This design was run with modified .lib files in place of the original ASAP7 PDK's. Gate delays, capacitances and power were changed (see the excerpt below), so these are not the results of the original ASAP7. The PDK's .lef, .gds and wire RC files are unchanged.

--- config.mk ---
export PLATFORM = asap7
export DESIGN_NAME = rr_dispatcher
export DESIGN_NICKNAME = d
export VERILOG_FILES = /design/src/rtl/rr_dispatcher.sv
export SDC_FILE = /design/constraint.sdc
export NUM_CORES = 1
export LEC_CHECK = 0
export BC_NLDM_LIB_FILES = /design/modified/asap7sc7p5t_AO_RVT_FF_nldm_211120.lib /design/modified/asap7sc7p5t_INVBUF_RVT_FF_nldm_220122.lib /design/modified/asap7sc7p5t_OA_RVT_FF_nldm_211120.lib /design/modified/asap7sc7p5t_SIMPLE_RVT_FF_nldm_211120.lib /design/modified/asap7sc7p5t_SEQ_RVT_FF_nldm_220123.lib
export BUFFER_PORTS_ARGS = -buffer_cell BUFx3_ASAP7_75t_R
export CELL_PAD_IN_SITES_DETAIL_PLACEMENT = 1
export CELL_PAD_IN_SITES_GLOBAL_PLACEMENT = 2
export CORE_MARGIN = 3
export CORE_UTILIZATION = 36
export CORNER = BC
export DETAILED_ROUTE_END_ITERATION = 10
export PLACE_DENSITY = 0.78
export SLEW_MARGIN = 20
export SYNTH_ARGS = -nofsm -noshare
export SYNTH_HDL_FRONTEND = slang
export SYNTH_SLANG_ARGS = --single-unit
--- constraint.sdc ---
# times in ps, capacitances in fF
create_clock -name clk -period 210 [get_ports clk]
set_input_delay 52.5 -clock clk [delete_from_list [all_inputs] [get_ports clk]]
set_output_delay 52.5 -clock clk [all_outputs]
set_load 2 [all_outputs]
--- src/rtl/rr_dispatcher.sv ---
// Pops one upstream FIFO and pushes each word into one of four channel FIFOs, chosen by dest field or round-robin.
// A word is pushed 1 cycle after its in_valid at the earliest; a full target stalls everything and pops stop when the 2-entry skid buffer would overflow.
module rr_dispatcher #(
    parameter int DATA_W = 6,
    parameter int CNT_W  = 8
) (
    input  logic                 clk,
    input  logic                 reset,
    input  logic                 in_empty,
    output logic                 in_pop,
    input  logic                 in_valid,
    input  logic [DATA_W-1:0]    in_data,
    input  logic                 rr_mode,
    input  logic [3:0]           out_full,
    output logic [3:0]           out_push,
    output logic [DATA_W-1:0]    out_data,
    output logic [4*CNT_W-1:0]   push_count,
    output logic                 idle,
    output logic                 err
);

    logic [DATA_W-1:0] skid_q [2];
    logic              head;
    logic              tail;
    logic [1:0]        occ;
    logic [1:0]        occ_nxt;
    logic              pop_inflight;
    logic [1:0]        rr_ptr;
    logic              rel_guard;
    logic [CNT_W-1:0]  cnt [4];

    logic [DATA_W-1:0] head_dat;
    logic [1:0]        tgt;
    logic              drain;
    logic [2:0]        lvl;
    logic              valid_ok;
    logic              stray;
    logic              ovf;
    logic              wr;

    always_comb begin
        head_dat = skid_q[head];
        tgt      = rr_mode ? rr_ptr : head_dat[DATA_W-1 -: 2];
        drain    = (occ != 2'd0) && !out_full[tgt];
        out_push = drain ? (4'b0001 << tgt) : 4'b0000;
        out_data = head_dat;
        // Space check counts the word already requested but not yet returned.
        lvl      = {1'b0, occ} + {2'b00, pop_inflight} - {2'b00, drain};
        in_pop   = !reset && !in_empty && (lvl < 3'd2);
        // The first cycle after reset release may still see a pre-reset read response.
        valid_ok = in_valid && !rel_guard;
        stray    = valid_ok && !pop_inflight;
        ovf      = valid_ok && pop_inflight && (occ == 2'd2) && !drain;
        wr       = valid_ok && pop_inflight && !ovf;
        occ_nxt  = occ + {1'b0, wr} - {1'b0, drain};
        idle     = (occ == 2'd0) && !pop_inflight && in_empty;
    end

    always_comb begin
        push_count = '0;
        for (int i = 0; i < 4; i++) begin
            push_count[i*CNT_W +: CNT_W] = cnt[i];
        end
    end

    always_ff @(posedge clk or posedge reset) begin
        if (reset) begin
            skid_q[0]    <= '0;
            skid_q[1]    <= '0;
            head         <= 1'b0;
            tail         <= 1'b0;
            occ          <= 2'd0;
            pop_inflight <= 1'b0;
            rr_ptr       <= 2'd0;
            rel_guard    <= 1'b1;
            err          <= 1'b0;
        end else begin
            rel_guard    <= 1'b0;
            pop_inflight <= in_pop;
            occ          <= occ_nxt;
            err          <= err | stray | ovf;
            if (wr) begin
                skid_q[tail] <= in_data;
                tail         <= ~tail;
            end
            if (drain) begin
                head <= ~head;
                if (rr_mode) begin
                    rr_ptr <= rr_ptr + 2'd1;
                end
            end
        end
    end

    always_ff @(posedge clk or posedge reset) begin
        if (reset) begin
            for (int i = 0; i < 4; i++) begin
                cnt[i] <= '0;
            end
        end else begin
            for (int i = 0; i < 4; i++) begin
                if (out_push[i]) begin
                    cnt[i] <= cnt[i] + 1'b1;
                end
            end
        end
    end

endmodule
--- asap7_excerpts/config.mk ---
# From asap7/config.mk (excerpt)
# The design's config.mk overrides what is set with ?=.
export DONT_USE_CELLS          = *x1p*_ASAP7* *xp*_ASAP7*
export DONT_USE_CELLS          += SDF* ICG*
export PLACE_DENSITY ?= 0.60
export MIN_ROUTING_LAYER       ?= M2
export MIN_CLK_ROUTING_LAYER   ?= M4
export MAX_ROUTING_LAYER       ?= M7
--- asap7_excerpts/tech.lef ---
# From asap7/lef/asap7_tech_1x_201209.lef (excerpt)
LAYER M1
  TYPE ROUTING ;
  DIRECTION VERTICAL ;
  PITCH 0.036 ;
  WIDTH 0.018 ;
END M1
LAYER M2
  TYPE ROUTING ;
  DIRECTION HORIZONTAL ;
  WIDTH 0.018 ;
  PITCH 0.045 0.036 ;
END M2
LAYER M3
  TYPE ROUTING ;
  DIRECTION VERTICAL ;
  PITCH 0.036 ;
  WIDTH 0.018 ;
END M3
LAYER M4
  TYPE ROUTING ;
  DIRECTION HORIZONTAL ;
  PITCH 0.048 ;
  WIDTH 0.024 ;
END M4
LAYER M5
  TYPE ROUTING ;
  DIRECTION VERTICAL ;
  PITCH 0.048 ;
  WIDTH 0.024 ;
END M5
LAYER M6
  TYPE ROUTING ;
  DIRECTION HORIZONTAL ;
  PITCH 0.064 ;
  WIDTH 0.032 ;
END M6
LAYER M7
  TYPE ROUTING ;
  DIRECTION VERTICAL ;
  PITCH 0.064 ;
  WIDTH 0.032 ;
  TYPE ROUTING ;
  DIRECTION VERTICAL ;
END M7
# From asap7/lef/asap7sc7p5t_28_R_1x_220121a.lef (excerpt)
SITE asap7sc7p5t
  CLASS CORE ;
  SIZE 0.054 BY 0.270 ;
END asap7sc7p5t
--- asap7_excerpts/setRC.tcl ---
# From asap7/setRC.tcl (excerpt)
# kohm/um and fF/um, for estimates until the routed wires are extracted.
set_layer_rc -layer M2 -resistance 4.62311E-02 -capacitance 1.84542E-01
set_layer_rc -layer M3 -resistance 3.63251E-02 -capacitance 1.53955E-01
set_layer_rc -layer M4 -resistance 2.03083E-02 -capacitance 1.89434E-01
set_layer_rc -layer M5 -resistance 1.93005E-02 -capacitance 1.71593E-01
set_layer_rc -layer M6 -resistance 1.18619E-02 -capacitance 1.76146E-01
set_layer_rc -layer M7 -resistance 1.25311E-02 -capacitance 1.47030E-01
set_wire_rc -signal -resistance 3.23151E-02 -capacitance 1.73323E-01
set_wire_rc -clock -resistance 5.13971E-02 -capacitance 1.44549E-01
--- asap7_excerpts/modified/cells.lib ---
/* modified .lib (not the original values) */
/* Excerpt of the modified library that the flow read. It holds, for a selection of cell families,
   the type with the most total area after synthesis of run 1. It also covers part of the worst
   setup path after synthesis of run 1. Delay tables are given for some arcs of that path, cut to
   the rows and columns near its slews and loads. Of an arc's conditions, only those that set its
   delay on the path are kept. The other tables are samples, cut to their first index points. Units
   and nominal conditions, the same in each file, are given once. Everything else is left out. */
/* /design/modified/asap7sc7p5t_AO_RVT_FF_nldm_211120.lib (modified) */
library (asap7sc7p5t_AO_RVT_FF_nldm_211120) {
  delay_model : table_lookup;
  capacitive_load_unit (1,ff);
  leakage_power_unit : "1pW";
  time_unit : "1ps";
  voltage_unit : "1V";
  nom_voltage : 0.77;
  lu_table_template (delay_template_7x7_x1) {
    variable_1 : input_net_transition;
    variable_2 : total_output_net_capacitance;
  }
  cell (AO21x1_ASAP7_75t_R) {
    area : 0.08748;
    leakage_power () {
      value : 169.771;
    }
    pin (Y) {
      direction : output;
      function : "(A1 * A2) + (B)";
      timing () {
        related_pin : "B";
        timing_sense : positive_unate;
        timing_type : combinational;
        when : "(!A1 * A2)";
        cell_rise (delay_template_7x7_x1) {
          index_1 ("5, 10, 20");
          index_2 ("1.44, 2.88");
          values ( \
            "6.73796, 8.85362", \
            "7.52674, 9.64904", \
            "8.69589, 10.8394" \
          );
        }
      }
    }
    pin (A1) {
      direction : input;
      capacitance : 0.79981;
    }
    pin (A2) {
      direction : input;
      capacitance : 0.818083;
    }
    pin (B) {
      direction : input;
      capacitance : 0.818457;
    }
  }
}
/* /design/modified/asap7sc7p5t_INVBUF_RVT_FF_nldm_220122.lib (modified) */
library (asap7sc7p5t_INVBUF_RVT_FF_nldm_211120) {
  lu_table_template (delay_template_7x7_x1) {
    variable_1 : input_net_transition;
    variable_2 : total_output_net_capacitance;
  }
  cell (BUFx2_ASAP7_75t_R) {
    area : 0.0729;
    pin (Y) {
      direction : output;
      function : "A";
      timing () {
        related_pin : "A";
        timing_sense : positive_unate;
        timing_type : combinational;
        cell_rise (delay_template_7x7_x1) {
          index_1 ("5, 10");
          index_2 ("5.76, 11.52, 23.04");
          values ( \
            "9.81592, 13.7735, 21.5535", \
            "10.6006, 14.5575, 22.3353" \
          );
        }
      }
    }
    pin (A) {
      direction : input;
      capacitance : 0.605894;
    }
  }
  cell (BUFx6f_ASAP7_75t_R) {
    area : 0.1458;
    leakage_power () {
      value : 315.725;
    }
    pin (Y) {
      direction : output;
      function : "A";
    }
    pin (A) {
      direction : input;
      capacitance : 1.39982;
    }
  }
  cell (INVx1_ASAP7_75t_R) {
    area : 0.04374;
    leakage_power () {
      value : 69.1463;
    }
    pin (Y) {
      direction : output;
      function : "!A";
      timing () {
        related_pin : "A";
        timing_sense : negative_unate;
        timing_type : combinational;
        cell_rise (delay_template_7x7_x1) {
          index_1 ("5, 10");
          index_2 ("0.72, 1.44");
          values ( \
            "3.55216, 4.90282", \
            "4.56302, 6.05296" \
          );
        }
      }
    }
    pin (A) {
      direction : input;
      capacitance : 0.581159;
    }
  }
}
/* /design/modified/asap7sc7p5t_OA_RVT_FF_nldm_211120.lib (modified) */
library (asap7sc7p5t_OA_RVT_FF_nldm_211120) {
  lu_table_template (delay_template_7x7_x1) {
    variable_1 : input_net_transition;
    variable_2 : total_output_net_capacitance;
  }
  cell (OA21x2_ASAP7_75t_R) {
    area : 0.10206;
    leakage_power () {
      value : 179.957;
    }
    pin (Y) {
      direction : output;
      function : "(A1 * B) + (A2 * B)";
      timing () {
        related_pin : "A1";
        timing_sense : positive_unate;
        timing_type : combinational;
        cell_rise (delay_template_7x7_x1) {
          index_1 ("5, 10");
          index_2 ("1.44, 2.88");
          values ( \
            "13.0975, 15.2166", \
            "14.3213, 16.441" \
          );
        }
      }
    }
    pin (A1) {
      direction : input;
      capacitance : 0.729661;
    }
    pin (A2) {
      direction : input;
      capacitance : 0.765218;
    }
    pin (B) {
      direction : input;
      capacitance : 0.750859;
    }
  }
}
/* /design/modified/asap7sc7p5t_SIMPLE_RVT_FF_nldm_211120.lib (modified) */
library (asap7sc7p5t_SIMPLE_RVT_FF_nldm_250407) {
  lu_table_template (delay_template_7x7) {
    variable_1 : input_net_transition;
    variable_2 : total_output_net_capacitance;
  }
  power_lut_template (power_template_7x7) {
    variable_1 : input_transition_time;
    variable_2 : total_output_net_capacitance;
  }
  cell (AND2x2_ASAP7_75t_R) {
    area : 0.08748;
    cell_leakage_power : 100.528;
    leakage_power () {
      value : 100.528;
    }
    pin (Y) {
      direction : output;
      function : "(A * B)";
      internal_power () {
        related_pin : "B";
        rise_power (power_template_7x7) {
          index_1 ("5, 10");
          index_2 ("1.44, 2.88");
          values ( \
            "0.710293, 0.734012", \
            "0.699553, 0.720286" \
          );
        }
      }
    }
    pin (A) {
      direction : input;
      capacitance : 0.684288;
    }
    pin (B) {
      direction : input;
      capacitance : 0.698183;
    }
  }
  cell (AND3x1_ASAP7_75t_R) {
    area : 0.08748;
    pin (Y) {
      direction : output;
      function : "(A * B * C)";
      timing () {
        related_pin : "A";
        timing_sense : positive_unate;
        timing_type : combinational;
        cell_rise (delay_template_7x7) {
          index_1 ("10, 20");
          index_2 ("0.72, 1.44, 2.88");
          values ( \
            "16.1008, 18.5109, 22.6429", \
            "18.4573, 20.8801, 25.0251" \
          );
        }
      }
    }
    pin (A) {
      direction : input;
      capacitance : 0.79052;
    }
    pin (B) {
      direction : input;
      capacitance : 0.741061;
    }
    pin (C) {
      direction : input;
      capacitance : 0.780955;
    }
  }
  cell (NAND2x1_ASAP7_75t_R) {
    area : 0.08748;
    cell_leakage_power : 116.836;
    leakage_power () {
      value : 116.836;
    }
    pin (Y) {
      direction : output;
      function : "(!A) + (!B)";
      timing () {
        related_pin : "B";
        timing_sense : negative_unate;
        timing_type : combinational;
        cell_fall (delay_template_7x7) {
          index_1 ("10, 20");
          index_2 ("2.88, 5.76");
          values ( \
            "6.30785, 9.64149", \
            "7.87957, 11.3859" \
          );
        }
      }
    }
    pin (A) {
      direction : input;
      capacitance : 0.981872;
    }
    pin (B) {
      direction : input;
      capacitance : 0.9833;
    }
  }
  cell (NOR2x1_ASAP7_75t_R) {
    area : 0.08748;
    cell_leakage_power : 66.9744;
    leakage_power () {
      value : 66.9744;
    }
    pin (Y) {
      direction : output;
      function : "(!A * !B)";
    }
    pin (A) {
      direction : input;
      capacitance : 1.38359;
    }
    pin (B) {
      direction : input;
      capacitance : 1.40232;
    }
  }
  cell (NOR3x2_ASAP7_75t_R) {
    area : 0.2916;
    pin (Y) {
      direction : output;
      function : "(!A * !B * !C)";
      timing () {
        related_pin : "C";
        timing_sense : negative_unate;
        timing_type : combinational;
        cell_rise (delay_template_7x7) {
          index_1 ("10, 20");
          index_2 ("2.88, 5.76");
          values ( \
            "10.0976, 13.3326", \
            "11.5275, 14.9365" \
          );
        }
      }
    }
    pin (A) {
      direction : input;
      capacitance : 3.6836;
    }
    pin (B) {
      direction : input;
      capacitance : 3.60101;
    }
    pin (C) {
      direction : input;
      capacitance : 3.34249;
    }
  }
  cell (OR4x1_ASAP7_75t_R) {
    area : 0.10206;
    cell_leakage_power : 157.067;
    leakage_power () {
      value : 157.067;
    }
    pin (Y) {
      direction : output;
      function : "(A) + (B) + (C) + (D)";
      timing () {
        related_pin : "A";
        timing_sense : positive_unate;
        timing_type : combinational;
        cell_rise (delay_template_7x7) {
          index_1 ("5, 10, 20");
          index_2 ("0.72, 1.44, 2.88");
          values ( \
            "6.84699, 8.26071, 10.912", \
            "7.8253, 9.24072, 11.8998", \
            "9.17388, 10.6175, 13.2992" \
          );
        }
      }
    }
    pin (A) {
      direction : input;
      capacitance : 0.604376;
    }
    pin (B) {
      direction : input;
      capacitance : 0.564553;
    }
    pin (C) {
      direction : input;
      capacitance : 0.563347;
    }
    pin (D) {
      direction : input;
      capacitance : 0.580008;
    }
  }
  cell (TIEHIx1_ASAP7_75t_R) {
    area : 0.04374;
    cell_leakage_power : 1.85942;
    leakage_power () {
      value : 1.85942;
    }
    pin (H) {
      direction : output;
      function : "1";
    }
  }
  cell (XNOR2x2_ASAP7_75t_R) {
    area : 0.16038;
    cell_leakage_power : 270.139;
    leakage_power () {
      value : 270.139;
    }
    pin (Y) {
      direction : output;
      function : "(A * B) + (!A * !B)";
      timing () {
        related_pin : "A";
        timing_sense : non_unate;
        timing_type : combinational;
        cell_rise (delay_template_7x7) {
          index_1 ("5, 10, 20");
          index_2 ("1.44, 2.88, 5.76");
          values ( \
            "19.0765, 21.1625, 24.9076", \
            "20.1394, 22.2304, 25.9718", \
            "21.9999, 24.0882, 27.8392" \
          );
        }
      }
      internal_power () {
        related_pin : "B";
        rise_power (power_template_7x7) {
          index_1 ("5, 10, 20");
          index_2 ("1.44, 2.88");
          values ( \
            "2.19095, 2.22553", \
            "2.17002, 2.20253", \
            "2.15734, 2.19049" \
          );
        }
      }
    }
    pin (A) {
      direction : input;
      capacitance : 1.11471;
    }
    pin (B) {
      direction : input;
      capacitance : 1.04477;
    }
  }
}
/* /design/modified/asap7sc7p5t_SEQ_RVT_FF_nldm_220123.lib (modified) */
library (asap7sc7p5t_SEQ_RVT_FF_nldm_220123) {
  lu_table_template (delay_template_7x7) {
    variable_1 : input_net_transition;
    variable_2 : total_output_net_capacitance;
  }
  power_lut_template (passive_power_template_7x1) {
    variable_1 : input_transition_time;
  }
  cell (DFFASRHQNx1_ASAP7_75t_R) {
    area : 0.37908;
    leakage_power () {
      value : 322.234;
    }
    pin (QN) {
      direction : output;
      function : "IQN";
      timing () {
        related_pin : "CLK";
        timing_sense : non_unate;
        timing_type : rising_edge;
        cell_rise (delay_template_7x7) {
          index_1 ("5, 10");
          index_2 ("0.72, 1.44");
          values ( \
            "18.1025, 19.8331", \
            "18.8449, 20.5805" \
          );
        }
      }
    }
    pin (CLK) {
      direction : input;
      capacitance : 0.452837;
      internal_power () {
        when : "(!D * !RESETN * !SETN * !QN)";
        rise_power (passive_power_template_7x1) {
          index_1 ("5, 10");
          values ( \
            "0.32112, 0.316474" \
          );
        }
      }
    }
    pin (D) {
      direction : input;
      capacitance : 0.561086;
    }
    pin (RESETN) {
      direction : input;
      capacitance : 0.722618;
    }
    pin (SETN) {
      direction : input;
      capacitance : 1.04801;
    }
    ff (IQN,IQNN) {
      clear : "!SETN";
      clocked_on : "CLK";
      next_state : "!D";
      preset : "!RESETN";
    }
  }
}
# results with the modified .lib
* Word level (Yosys, flattened, before mapping)
Index checks and enable logic that the tools add are counted.
Cells by class: shifts and indexed selects 1, reductions and logical operators 22, order comparisons 5, muxes and demuxes 10, multipliers 0, add/sub/neg operators 9, bitwise gates (word level) 6, div/mod/pow operators 0, equality and inequality tests 1
Operator list (count):
- $add A8 B1 Y8 const B | 4
- $mux W6 | 4
- $bwmux W12 | 1
- $logic_and A1 B1 Y1 | 12
- $logic_not A1 Y1 | 7
- $demux W6 S1 | 1
- $ge A2 B2 Y1 const B | 2
- $mux W4 | 1
- $not A1 Y2 | 2
- $shl A1 B2 Y4 const A | 1
- $add A2 B1 Y3 | 1
- $lt A2 B3 Y1 const B | 1
- $lt A3 B2 Y1 const B | 1
- $sub A3 B1 Y3 | 1
- $add A2 B1 Y2 | 1
- $add A2 B1 Y2 const B | 1
- $bmux W1 S2 | 1
- $eq A2 B2 Y1 const B | 1
- $logic_not A2 Y1 | 1
- $lt A2 B1 Y1 const B | 1
- $mux W2 | 1
- $not A1 Y1 | 2
- $or A1 B1 Y1 | 2
- $reduce_and A2 Y1 | 1
- other kinds (3) | 3
Storage, ports and cells: memory bits (read-only) 0, memories kept 0, RAM bits 0, word-level logic and storage cells 67, output and inout port bits 45, bits of input ports 15, latch bits 0, register bits after elaboration 53

* Logic depth before layout (Yosys ltp)
Gate-level depths: netlist of run 1.
word-level depth 15, mapped depth 9, mapped depth without buffers 7

* Worst setup path after synthesis of run 1
Ideal clock, no wire load.
path type input port to output port, start input port rr_mode, end output port in_pop, required time 157.5 ps, path buffers 1, setup slack 16.5 ps, data arrival time 141.0 ps, cell stages on the path 7, cells stage by stage BUFx2 > NAND2x1 > AO32x1 > NOR3x2 > AO21x2 > AND3x1 > AO21x1
Between the ends: longest elaborated chain between the ends 8
RTL lines:
- start: declaration | RTL line 13 | input logic rr_mode,
- $mux W2 | RTL line 43 | tgt = rr_mode ? rr_ptr : head_dat[DATA_W-1 -: 2];
- $bmux W1 S2 | RTL line 44 | drain = (occ != 2'd0) && !out_full[tgt];
- $mux W1 (implied by the code) | RTL line 44
- $logic_not A1 Y1 | RTL line 44
- $logic_and A1 B1 Y1 | RTL line 44
- $sub A3 B1 Y3 | RTL line 48 | lvl = {1'b0, occ} + {2'b00, pop_inflight} - {2'b00, drain};
- $lt A3 B2 Y1 | RTL line 49 | in_pop = !reset && !in_empty && (lvl < 3'd2);
- $logic_and A1 B1 Y1 | RTL line 49
- end: declaration | RTL line 10 | output logic in_pop,
No other way between the ends. The select of a mux whose other input is x is not followed.

* Final worst setup path of run 1
start register head, end output port out_push[3]
Between the ends: longest elaborated chain between the ends 10, elaborated cells between the ends (all ways) 11, classes of those cells shift: 1; mux: 7; bitwise: 1; reduce/logical: 2
RTL lines:
- start: declaration | RTL line 23 | logic head;
- start signal: assignment | RTL line 87 | head <= ~head;
- $not A1 Y2 (implied by the code) * | RTL line 42 | head_dat = skid_q[head];
- $mux W6 (implied by the code) * (3 in a row) | RTL line 42
- $mux W2 * | RTL line 43
- $bmux W1 S2 | RTL line 44
- $mux W1 (implied by the code) | RTL line 44
- $logic_not A1 Y1 | RTL line 44
- $logic_and A1 B1 Y1 | RTL line 44
- $mux W4 * | RTL line 45 | out_push = drain ? (4'b0001 << tgt) : 4'b0000;
- end: declaration | RTL line 15 | output logic [3:0] out_push,
Every way passes the cells marked *; elsewhere a longest branch is shown, timed or not. The select of a mux whose other input is x is not followed.

* Use of the excerpt's cells after synthesis of run 1
Instances and area:
- DFFASRHQNx1 | count 53, area 20.091 µm²
- XNOR2x2 | count 21, area 3.368 µm²
- AND2x2 | count 22, area 1.925 µm²
- INVx1 | count 43, area 1.881 µm²
- OA21x2 | count 18, area 1.837 µm²
- NAND2x1 | count 20, area 1.750 µm²
- AND3x1 | count 9, area 0.787 µm²
- AO21x1 | count 9, area 0.787 µm²
- OR4x1 | count 7, area 0.714 µm²
- BUFx6f | count 3, area 0.437 µm²
- NOR2x1 | count 5, area 0.437 µm²
- NOR3x2 | count 1, area 0.292 µm²
- BUFx2 | count 3, area 0.219 µm²
- TIEHIx1 | count 1, area 0.044 µm²
- other types (19) | count 52, area 6.196 µm²
- total | count 267, area 40.766 µm²

* Worst setup path after synthesis of run 1, arc by arc
Ideal clock, no wire load.
Start of the path: path type input port to output port, arrival at the input port 52.5 ps
Arc by arc:
- BUFx2 | arc A to Y, edge in and out rise to rise, slew at the input 0.0 ps, fanout 10, load capacitance 8.36 fF, arc delay 10.8 ps, output arrival 63.3 ps
- NAND2x1 | arc B to Y, edge in and out rise to fall, slew at the input 14.1 ps, fanout 4, load capacitance 3.02 fF, arc delay 7.1 ps, output arrival 70.4 ps
- AO32x1 | arc A3 to Y, edge in and out fall to fall, slew at the input 10.0 ps, fanout 2, load capacitance 4.02 fF, arc delay 17.5 ps, output arrival 87.9 ps
- NOR3x2 | arc C to Y, edge in and out fall to rise, slew at the input 13.0 ps, fanout 6, load capacitance 5.63 fF, arc delay 13.7 ps, output arrival 101.6 ps
- AO21x2 | arc B to Y, edge in and out rise to rise, slew at the input 22.0 ps, fanout 8, load capacitance 6.97 fF, arc delay 13.1 ps, output arrival 114.7 ps
- AND3x1 | arc A to Y, edge in and out rise to rise, slew at the input 13.4 ps, fanout 1, load capacitance 0.81 fF, arc delay 17.2 ps, output arrival 131.9 ps
- AO21x1 | arc B to Y, edge in and out rise to rise, slew at the input 9.0 ps, fanout 2, load capacitance 2.56 fF, arc delay 9.0 ps, output arrival 141.0 ps
End of the path: data arrival time 141.0 ps, required time 157.5 ps, setup slack 16.5 ps

# results with the modified .lib
==> results of run 1 <==
cell usage in the layout, fill, tap and decap left out:
| master | n |
|---|---|
| BUFx3_ASAP7_75t_R | 65 |
| DFFASRHQNx1_ASAP7_75t_R | 53 |
| TIEHIx1_ASAP7_75t_R | 53 |
| INVx1_ASAP7_75t_R | 44 |
| AND2x2_ASAP7_75t_R | 22 |
| XNOR2x2_ASAP7_75t_R | 21 |
| NAND2x1_ASAP7_75t_R | 20 |
| OA21x2_ASAP7_75t_R | 18 |
| OAI21x1_ASAP7_75t_R | 10 |
| AO21x1_ASAP7_75t_R | 9 |
| AND3x1_ASAP7_75t_R | 9 |
| OR3x1_ASAP7_75t_R | 8 |
| OR4x1_ASAP7_75t_R | 7 |
| XNOR2x1_ASAP7_75t_R | 6 |
| NOR2x1_ASAP7_75t_R | 5 |
| BUFx2_ASAP7_75t_R | 5 |
| AOI21x1_ASAP7_75t_R | 4 |
| OA211x2_ASAP7_75t_R | 3 |
| AOI211x1_ASAP7_75t_R | 2 |
| AO32x1_ASAP7_75t_R | 2 |
| NAND3x1_ASAP7_75t_R | 2 |
| OR5x1_ASAP7_75t_R | 2 |
| OR3x2_ASAP7_75t_R | 2 |
| OR2x2_ASAP7_75t_R | 2 |
| AND4x1_ASAP7_75t_R | 2 |
| INVx2_ASAP7_75t_R | 1 |
| AND2x4_ASAP7_75t_R | 1 |
| NOR3x2_ASAP7_75t_R | 1 |
| OR4x2_ASAP7_75t_R | 1 |
| AO21x2_ASAP7_75t_R | 1 |
| OR3x4_ASAP7_75t_R | 1 |
| OA22x2_ASAP7_75t_R | 1 |
| BUFx8_ASAP7_75t_R | 1 |
| INVx3_ASAP7_75t_R | 1 |
| BUFx6f_ASAP7_75t_R | 1 |
| TIELOx1_ASAP7_75t_R | 1 |
cells by family after synthesis:
group | after synthesis | share of synthesized area (%)
simple gates | 85 | 20.0
flops | 53 | 49.3
xor+xnor | 27 | 10.8
buf+inv | 50 | 6.37
other cells | 2 | 0.215
compound gates | 50 | 13.3
repair_timing:
action,4_1_cts,5_1_grt
endpoints found under the setup margin,0,4
setup buffers,0,1
endpoints found under the hold margin,0,0
how the worst max path moves through the flow:
stage	endpoint	slack, ps	depth (start not counted)
4_1_cts	out_push[3]	1	6
3_3_place_gp	in_pop	14	8
2_1_floorplan	in_pop	17	7
3_5_place_dp	in_pop	13	8
5_1_grt	in_pop	0.01	8
6_report	out_push[3]	8	6
per-stage QoR:
stage                     utilization [%]  hold WS (ps)
after floorplan                         -          25.3
after global placement               46.4          23.4
after detailed placement             46.4          23.5
after CTS                            47.0          23.6
after global routing                 47.0          24.9
final                                47.0          23.4
power by group through the flow:
stage               Combinational (mW)  Clock, mW  Sequential, mW
floorplan                        0.811          0           0.616
global placement                  1.05          0           0.649
detailed placement                1.06          0           0.652
CTS                               1.06      0.188           0.644
global route                      1.10      0.200           0.650
finish                            1.05      0.184           0.638
worst max-delay path, delay by kind of cell (launching register included):
| kind | cells | cell delay [ps] |
|---|---|---|
| compound gates | 2 | 30 |
| flops | 1 | 29 |
| buf+inv | 1 | 7 |
| simple gates | 3 | 60 |
routing by layer:
| metal | vias up | track usage [%] | routed length (um) |
|---|---|---|---|
| M6 | 0 | 0 | 0 |
| M4 | 33 | 2.99 | 120 |
| M1 | 1031 | - | - |
| M2 | 1491 | 7.95 | 327 |
| M3 | 101 | 7.07 | 393 |
| M5 | 0 | 1.00 | 30 |
| M7 | - | 0 | 0 |
cell type report:
class	instances	area, sq um	share of cell area [%]
well taps	76	2.22	4.34
repair buffers	66	5.83	11.4
multi-input cells	162	18.0	35.2
flip-flops and latches	53	20.1	39.3
clock inverters	2	0.117	0.228
clock buffers	6	0.539	1.06
tie cells	54	2.36	4.62
inverters	44	1.94	3.80
flip-flops by register name, summed over array words and instances, names as in the netlist:
name,cells
err,1
head,1
occ,2
pop_inflight,1
push_count,32
rel_guard,1
rr_ptr,2
skid_q,12
tail,1
==> out/metrics.cfg, run 1 <==
[setup_path]
r2r_end=skid_q[5]
worst_ep_required_time_ps=158
cpMaxStageDelayCell=DFFASRHQNx1_ASAP7_75t_R
regToRegSetupSlack_ps=49
worst_setup_path_start_kind=flop
rr_startpoint=head
critical_path_cell_by_cell=AND2x2 > AO21x1 > OAI21x1 > AND3x1 > AND2x2 > BUFx3
critical_path.endpoint_type=output port
r2r_cells=8
setup.worst_path.class=reg -> out
data_arrival_time_of_the_worst_path_ps=149
critPathMaxStageDelay_ps=29
crit_path_max_fanout=5
timing.critical_path.mode_cell=AND2x2_ASAP7_75t_R
critPathLaunch=head

[sta]
worst_slack_ps=8.45
fmaxAchievable_mhz=4960
final_min_period_over_clock_period_pct=96.0
clock_skew_ps=2.19
finalHoldViolations=0
max_slew_margin_pct=79.6
slew_violations=0
finalSetupViolCount=0
layout_min_cycle_time_ps=202
final.setup.tns_ps=0
tightest_slew_ps=65.1
grt_setup_unrepaired=no

[power]
cellPowerDensity_nw_per_um2=36700
cellLeakagePower_nw=43.6
sequentialPowerShare_pct=34.1
p_int_mw=1.22
clockPowerShare_pct=9.8
combPwrFrac_pct=56.1
p_total_mw=1.87
switching_share_pct=35.1
power_switching_mw=0.657
vdd_ir_drop_max_v=0.0106

[yosys]
total_number_of_yosys_warnings=1
largest_cells_by_area_after_synthesis=DFFASRHQNx1_ASAP7_75t_R, XNOR2x2_ASAP7_75t_R, AND2x2_ASAP7_75t_R
yosys_register_bits=53
synth-async-reset-ratio_pct=100
post_synth_instance_area_sq_um=40.8
synth_area_leader_cell=DFFASRHQNx1_ASAP7_75t_R
avgSynthCellArea_sq_um=0.153
synth.most_common_cell=DFFASRHQNx1_ASAP7_75t_R
synth_flop_cell=DFFASRHQNx1_ASAP7_75t_R
synthTopCellsByCount=DFFASRHQNx1_ASAP7_75t_R, INVx1_ASAP7_75t_R, AND2x2_ASAP7_75t_R, XNOR2x2_ASAP7_75t_R, NAND2x1_ASAP7_75t_R
synth_cell_types=33
netlist.area_leader.share_pct=49.3
syn-instance-count=267
synth_sequential_area_ratio_pct=49.3

[cts]
cts_resized=0
clkSlewWorstSetupHoldPaths_ps=17
clk_path_buf_depth=2
tritoncts=done
clock-sinks=53
worstSkewPairLatency_ps=21
cts_h_tree_lvls=2
post_cts_hold_buffer_count=0
cts-root-buf=BUFx2_ASAP7_75t_R
numCtsBuffers=5

[route]
drt-total-wl_um=872
avgViaCountPerCell=5.74
wl_per_cell_um=1.88
route.detailed.drc=0
vias=2656
drtAntennaViolNets=0
dr.first_iter.drc_count=47
detailedRoute.firstPassIterationCount=3

[floorplan]
top_level_ports=60
rows=38
design.core.area_sq_um=109
fp.dieArea_sq_um=277
initial_utilization_pct=37.5
die_height_um=16.6
chipWidth_um=16.6

[hold_path]
hold_path_depth=2
timing.hold.worst_endpoint=push_count[31]
hold_path_startpoint=push_count[31]
worst_hold_path_type=reg -> reg

[cells_and_area]
antenna_cells=0
fin_area_sq_um=51.1
num-fill-cells=729
finish.net_count=401
layout-drive-gt1-share_pct=38.2
finish.cell_count_without_fillers=463
area_delta_synth_final_pct=25.3

[placement]
placed_cell_area_sq_um=50.3
dp.cells=454
hpwlAfterDp_um=705
port-buffer-count=59
detailedPlace.worstSlack_ps=12.8
globalplace.congestion=0.511

[grt]
globalRoute.totalOverflow=0
grt_pass1_wl_um=1390
grt_max_degree=39
overall_track_demand_over_capacity_in_global_routing_pct=3.86
grt_pass1_vias=2670

[outcome]
run_status=finished clean

[flow_run]
max_cap_violations=0

Power figures use the tool's default switching activity.
==> inputs of run 2 (changes only) <==
--- a/config.mk
+++ b/config.mk
@@ -12,9 +12,9 @@
 export CORE_MARGIN = 3
 export CORE_UTILIZATION = 36
 export CORNER = BC
+export CTS_BUF_LIST = BUFx4_ASAP7_75t_R
 export DETAILED_ROUTE_END_ITERATION = 10
 export PLACE_DENSITY = 0.78
-export SLEW_MARGIN = 20
 export SYNTH_ARGS = -nofsm -noshare
 export SYNTH_HDL_FRONTEND = slang
 export SYNTH_SLANG_ARGS = --single-unit
# results with the modified .lib
==> run 2 against run 1 <==
  * Hold slack better by 0.069 ps
  * Wire length is 0.23% higher
  * Power grew 0.55%
  * Global-route usage about the same
  * Clock power rose by 4%
  * Critical path depth did not move
  * Critical endpoint unchanged
  * Die area unchanged
  * Core utilization about the same
  * Register-to-register slack about the same
  * Highest routed layer unchanged
  * Cell count stayed put
  * Combinational power is essentially flat
  * Sequential power barely moved
==> out/metrics.cfg, run 2 (synthesized netlist as in run 1, its figures left out) <==
[setup_path]
critical_path.endpoint_type=output port
r2r_end=skid_q[5]
timing.critical_path.mode_cell=AND2x2_ASAP7_75t_R
data_arrival_time_of_the_worst_path_ps=149
critical-path-top-delay-family=simple AND/OR/NAND/NOR gates
crit_path_max_fanout=5
cpMaxStageDelayCell=DFFASRHQNx1_ASAP7_75t_R
setup.worst_path.class=reg -> out
rr_startpoint=head
worst_ep_required_time_ps=158
r2r_cells=8
critical_path_cell_by_cell=AND2x2 > AO21x1 > OAI21x1 > AND3x1 > AND2x2 > BUFx3
worstPathBufferInverterCount=1
regToRegSetupSlack_ps=49
critPathMaxStageDelay_ps=28
worst_setup_path_start_kind=flop

[sta]
finalHoldViolations=0
layout_min_cycle_time_ps=201
clock_skew_ps=1.80
slew_violations=0
grt_setup_unrepaired=no
fmaxAchievable_mhz=4970
max_slew_margin_pct=79.6
tightest_slew_ps=65.4
final_min_period_over_clock_period_pct=95.9
final.setup.tns_ps=0
finalSetupViolCount=0

[cts]
clkSlewWorstSetupHoldPaths_ps=11
tritoncts=done
clock-sinks=53
cts_resized=0
numCtsBuffers=5
cts_h_tree_lvls=2
post_cts_hold_buffer_count=0
cts.repair_timing.setup_buffer_count=0
worstSkewPairLatency_ps=22
clk_path_buf_depth=2
cts-root-buf=BUFx4_ASAP7_75t_R

[floorplan]
rows=38
top_level_ports=60
chipWidth_um=16.6
die_height_um=16.6
design.core.area_sq_um=109
initial_utilization_pct=37.5
fp.dieArea_sq_um=277

[hold_path]
worst_hold_path_type=reg -> reg
timing.hold.worst_endpoint=push_count[31]
hold_path_depth=2
hold_path_startpoint=push_count[31]

[placement]
placed_cell_area_sq_um=50.3
globalplace.congestion=0.511
hpwlAfterDp_um=705
port-buffer-count=59

[grt]
grt_max_degree=39
grt_pass1_wl_um=1400
overall_track_demand_over_capacity_in_global_routing_pct=3.87
globalRoute.totalOverflow=0
grt_pass1_vias=2677

[outcome]
run_status=finished clean

[route]
drt-total-wl_um=874
drtAntennaViolNets=0
route.detailed.drc=0
avgViaCountPerCell=5.74
m2Wirelength_um=324
dr.first_iter.drc_count=50
m3_length_um=395
vias=2657
wl_per_cell_um=1.89
detailedRoute.firstPassIterationCount=3
route.m4.wl_um=122

[power]
cellPowerDensity_nw_per_um2=36900
p_total_mw=1.88
cellLeakagePower_nw=43.7
vdd_ir_drop_max_v=0.0103

[flow_run]
max_cap_violations=0

[cells_and_area]
fin_area_sq_um=51.1
largest_reg_flops=32
finish.net_count=401
layout_common_cells=BUFx3_ASAP7_75t_R, DFFASRHQNx1_ASAP7_75t_R, TIEHIx1_ASAP7_75t_R
final_common_cell=BUFx3_ASAP7_75t_R
area_delta_synth_final_pct=25.4
antenna_cells=0
final_util_pct=47.1
layout-drive-gt1-share_pct=38.2

## run 2: changes by cell type in the layout (fill, tap and decap cells not counted), sizes merged
cell / change
INV: +1
BUF: -1
## run 2: routing by layer
layer  up-vias  share of wire [%]  track usage, %
M2        1488                 37            7.96
M5           0                3.5            1.00
M3         104                 45            7.10
M4          34                 14            2.99
M6           0                  0               0
M1        1031                  -               -
M7           -                  0               0
## run 2: how the worst max path moves through the flow
stage / startpoint / end / slack, ps / cells after the start
after global routing: head / in_pop / 0.6 / 8
after detailed placement: rr_mode / in_pop / 13 / 8
after floorplan: rr_mode / in_pop / 17 / 7
after CTS: head / out_push[3] / 1 / 6
final: head / out_push[3] / 9 / 6
after global placement: rr_mode / in_pop / 14 / 8
## run 2: final cells by class
type	count	area, sq um
clock buffer	5	0.510
clock inverter	3	0.175
fill	721	57.5
inverter	44	1.94
multi-input combinational	162	18.0
sequential	53	20.1
tap	76	2.22
tie	54	2.36
timing repair buffer	66	5.83
## run 2: where the power goes
group	internal [mW]	switching [mW]
Sequential	0.509	0.131
Clock	0.0778	0.114
Combinational	0.639	0.414
## run 2: worst min-delay path, cell delays in order, from the launching register on
cell,delay (ps)
DFFASRHQNx1_ASAP7_75t_R,18
INVx1_ASAP7_75t_R,5
XNOR2x1_ASAP7_75t_R,6
## run 2: through the flow
step	cells	setup slack, ps	hold slack [ps]
detailed placement	454	12.8	23.5
finish	463	8.70	23.5
CTS	462	1.08	23.7
global route	463	0.614	25.0
global placement	454	14.3	23.4
floorplan	319	16.5	25.3
==> inputs of run 3 (changes only) <==
--- a/config.mk
+++ b/config.mk
@@ -15,6 +15,7 @@
 export CTS_BUF_LIST = BUFx4_ASAP7_75t_R
 export DETAILED_ROUTE_END_ITERATION = 10
 export PLACE_DENSITY = 0.78
+export RECOVER_POWER = 100
 export SYNTH_ARGS = -nofsm -noshare
 export SYNTH_HDL_FRONTEND = slang
 export SYNTH_SLANG_ARGS = --single-unit
# results with the modified .lib
==> run 3 against run 2 <==
  * Register-to-register slack worse by 2 ps
  * Combinational power fell by 5%
  * Clock power about the same
  * Cell count unchanged
==> out/metrics.cfg, run 3 (synthesized netlist as in run 1, its figures left out) <==
[cts]
cts_h_tree_lvls=2
post_cts_hold_buffer_count=0
clock-sinks=53
clk_path_buf_depth=2
numCtsBuffers=5
clkSlewWorstSetupHoldPaths_ps=11
tritoncts=done
worstSkewPairLatency_ps=22
cts-root-buf=BUFx4_ASAP7_75t_R

[setup_path]
data_arrival_time_of_the_worst_path_ps=148
worstPathBufferInverterCount=3
worst_setup_path_start_kind=flop
critical_path_cell_by_cell=INVx2 > AOI211x1 > AND2x2 > NOR3x2 > BUFx2 > AND3x1 > BUFx3
critical-path-top-delay-family=simple AND/OR/NAND/NOR gates
worst_ep_required_time_ps=158
critical_path.endpoint_type=output port
critPathMaxStageDelay_ps=26
setup.worst_path.class=reg -> out
crit_path_max_fanout=7
cpMaxStageDelayCell=DFFASRHQNx1_ASAP7_75t_R

[route]
wl_per_cell_um=1.89
m3_length_um=398
vias=2683
detailedRoute.firstPassIterationCount=3
drtAntennaViolNets=0
dr.first_iter.drc_count=47
route.detailed.drc=0
m2Wirelength_um=327
drt-total-wl_um=874
route.m4.wl_um=118
avgViaCountPerCell=5.79

[sta]
finalSetupViolCount=0
max_slew_margin_pct=72.4
slew_violations=0
fmaxAchievable_mhz=4980
worst_slack_ps=9.28
layout_min_cycle_time_ps=201
final_min_period_over_clock_period_pct=95.6
grt_setup_unrepaired=no
final.setup.tns_ps=0
clock_skew_ps=1.80
tightest_slew_ps=88.2
finalHoldViolations=0

[grt]
grt_pass1_wl_um=1400
globalRoute.totalOverflow=0
overall_track_demand_over_capacity_in_global_routing_pct=3.87
grt_pass1_vias=2677
grt_max_degree=39

[floorplan]
die_height_um=16.6
rows=38
top_level_ports=60
chipWidth_um=16.6
initial_utilization_pct=37.5
design.core.area_sq_um=109
fp.dieArea_sq_um=277

[cells_and_area]
fin_area_sq_um=50.3
finish.net_count=401
layout-drive-gt1-share_pct=37.7
area_delta_synth_final_pct=23.3
layout_common_cells=DFFASRHQNx1_ASAP7_75t_R, TIEHIx1_ASAP7_75t_R, BUFx2_ASAP7_75t_R
num-fill-cells=734
antenna_cells=0
largest_reg_flops=32

[outcome]
run_status=finished clean

[power]
cellLeakagePower_nw=41.5
p_int_mw=1.17
combPwrFrac_pct=54.5
cellPowerDensity_nw_per_um2=36300
power_switching_mw=0.652
vdd_ir_drop_max_v=0.0100
sequentialPowerShare_pct=35.0
switching_share_pct=35.8
clockPowerShare_pct=10.5

[flow_run]
max_cap_violations=0

[hold_path]
worst_hold_path_type=reg -> reg

[placement]
placed_cell_area_sq_um=50.3
detailedPlace.worstSlack_ps=12.8
port-buffer-count=59
globalplace.congestion=0.511
hpwlAfterDp_um=705

==> run 3: cell type report <==
cell class                      count  area [sq um]  share of cell area [%]
Clock buffer                        5         0.510                    1.02
Clock inverter                      3         0.175                   0.348
Inverter                           44          1.94                    3.86
Multi-Input combinational cell    162          17.9                    35.6
Sequential cell                    53          20.1                    40.0
Tap cell                           76          2.22                    4.41
Tie cell                           54          2.36                    4.70
Timing Repair Buffer               66          5.07                    10.1
==> run 3: worst register-to-register path: cells and delay by family, from the launching register on <==
kind	cells	stage delay (ps)
AO/OA/AOI/OAI	4	73
flip-flops	1	26
AND/OR/NAND/NOR	2	29
buffers and inverters	2	28
==> run 3: power by group through the flow <==
stage	Combinational [mW]	Clock, mW	Sequential, mW
finish	0.994	0.192	0.638
detailed placement	1.06	0	0.652
CTS	1.06	0.196	0.646
global placement	1.05	0	0.649
global route	1.04	0.207	0.650
floorplan	0.811	0	0.616
==> run 3: through the flow <==
stage | std cells | hold WS (ps) | utilization, % | power (mW)
final | 463 | 23.3 | 46.3 | 1.82
after global routing | 463 | 24.8 | 46.3 | 1.90
after CTS | 462 | 23.7 | 47.0 | 1.90
after detailed placement | 454 | 23.5 | 46.4 | 1.71
after global placement | 454 | 23.4 | 46.4 | 1.70
after floorplan | 319 | 25.3 | - | 1.43
==> run 3: final timing paths <==
path | startpoint | endpoint | slack, ps | depth (start not counted)
max | head | out_push[0] | 9 | 7
min | push_count[31] | push_count[31] | 23 | 2
max reg2reg | head | skid_q[5] | 48 | 8
min reg2reg | push_count[31] | push_count[31] | 23 | 2
max in group asynchronous | reset | rel_guard | 96 | 3
min in group asynchronous | reset | pop_inflight | 48 | 2
==> run 3: layer usage <==
metal | track usage [%] | part of all wire, %
M7 | 0 | 0
M6 | 0 | 0
M5 | 1.00 | 3.3
M4 | 2.99 | 14
M3 | 7.10 | 46
M2 | 7.96 | 37
==> run 3: timing repair <==
action | in CTS | in global routing
hold endpoints to repair | 0 | 0
setup buffers | 0 | 1
setup endpoints to repair | 0 | 4
gates resized for setup | 0 | 0
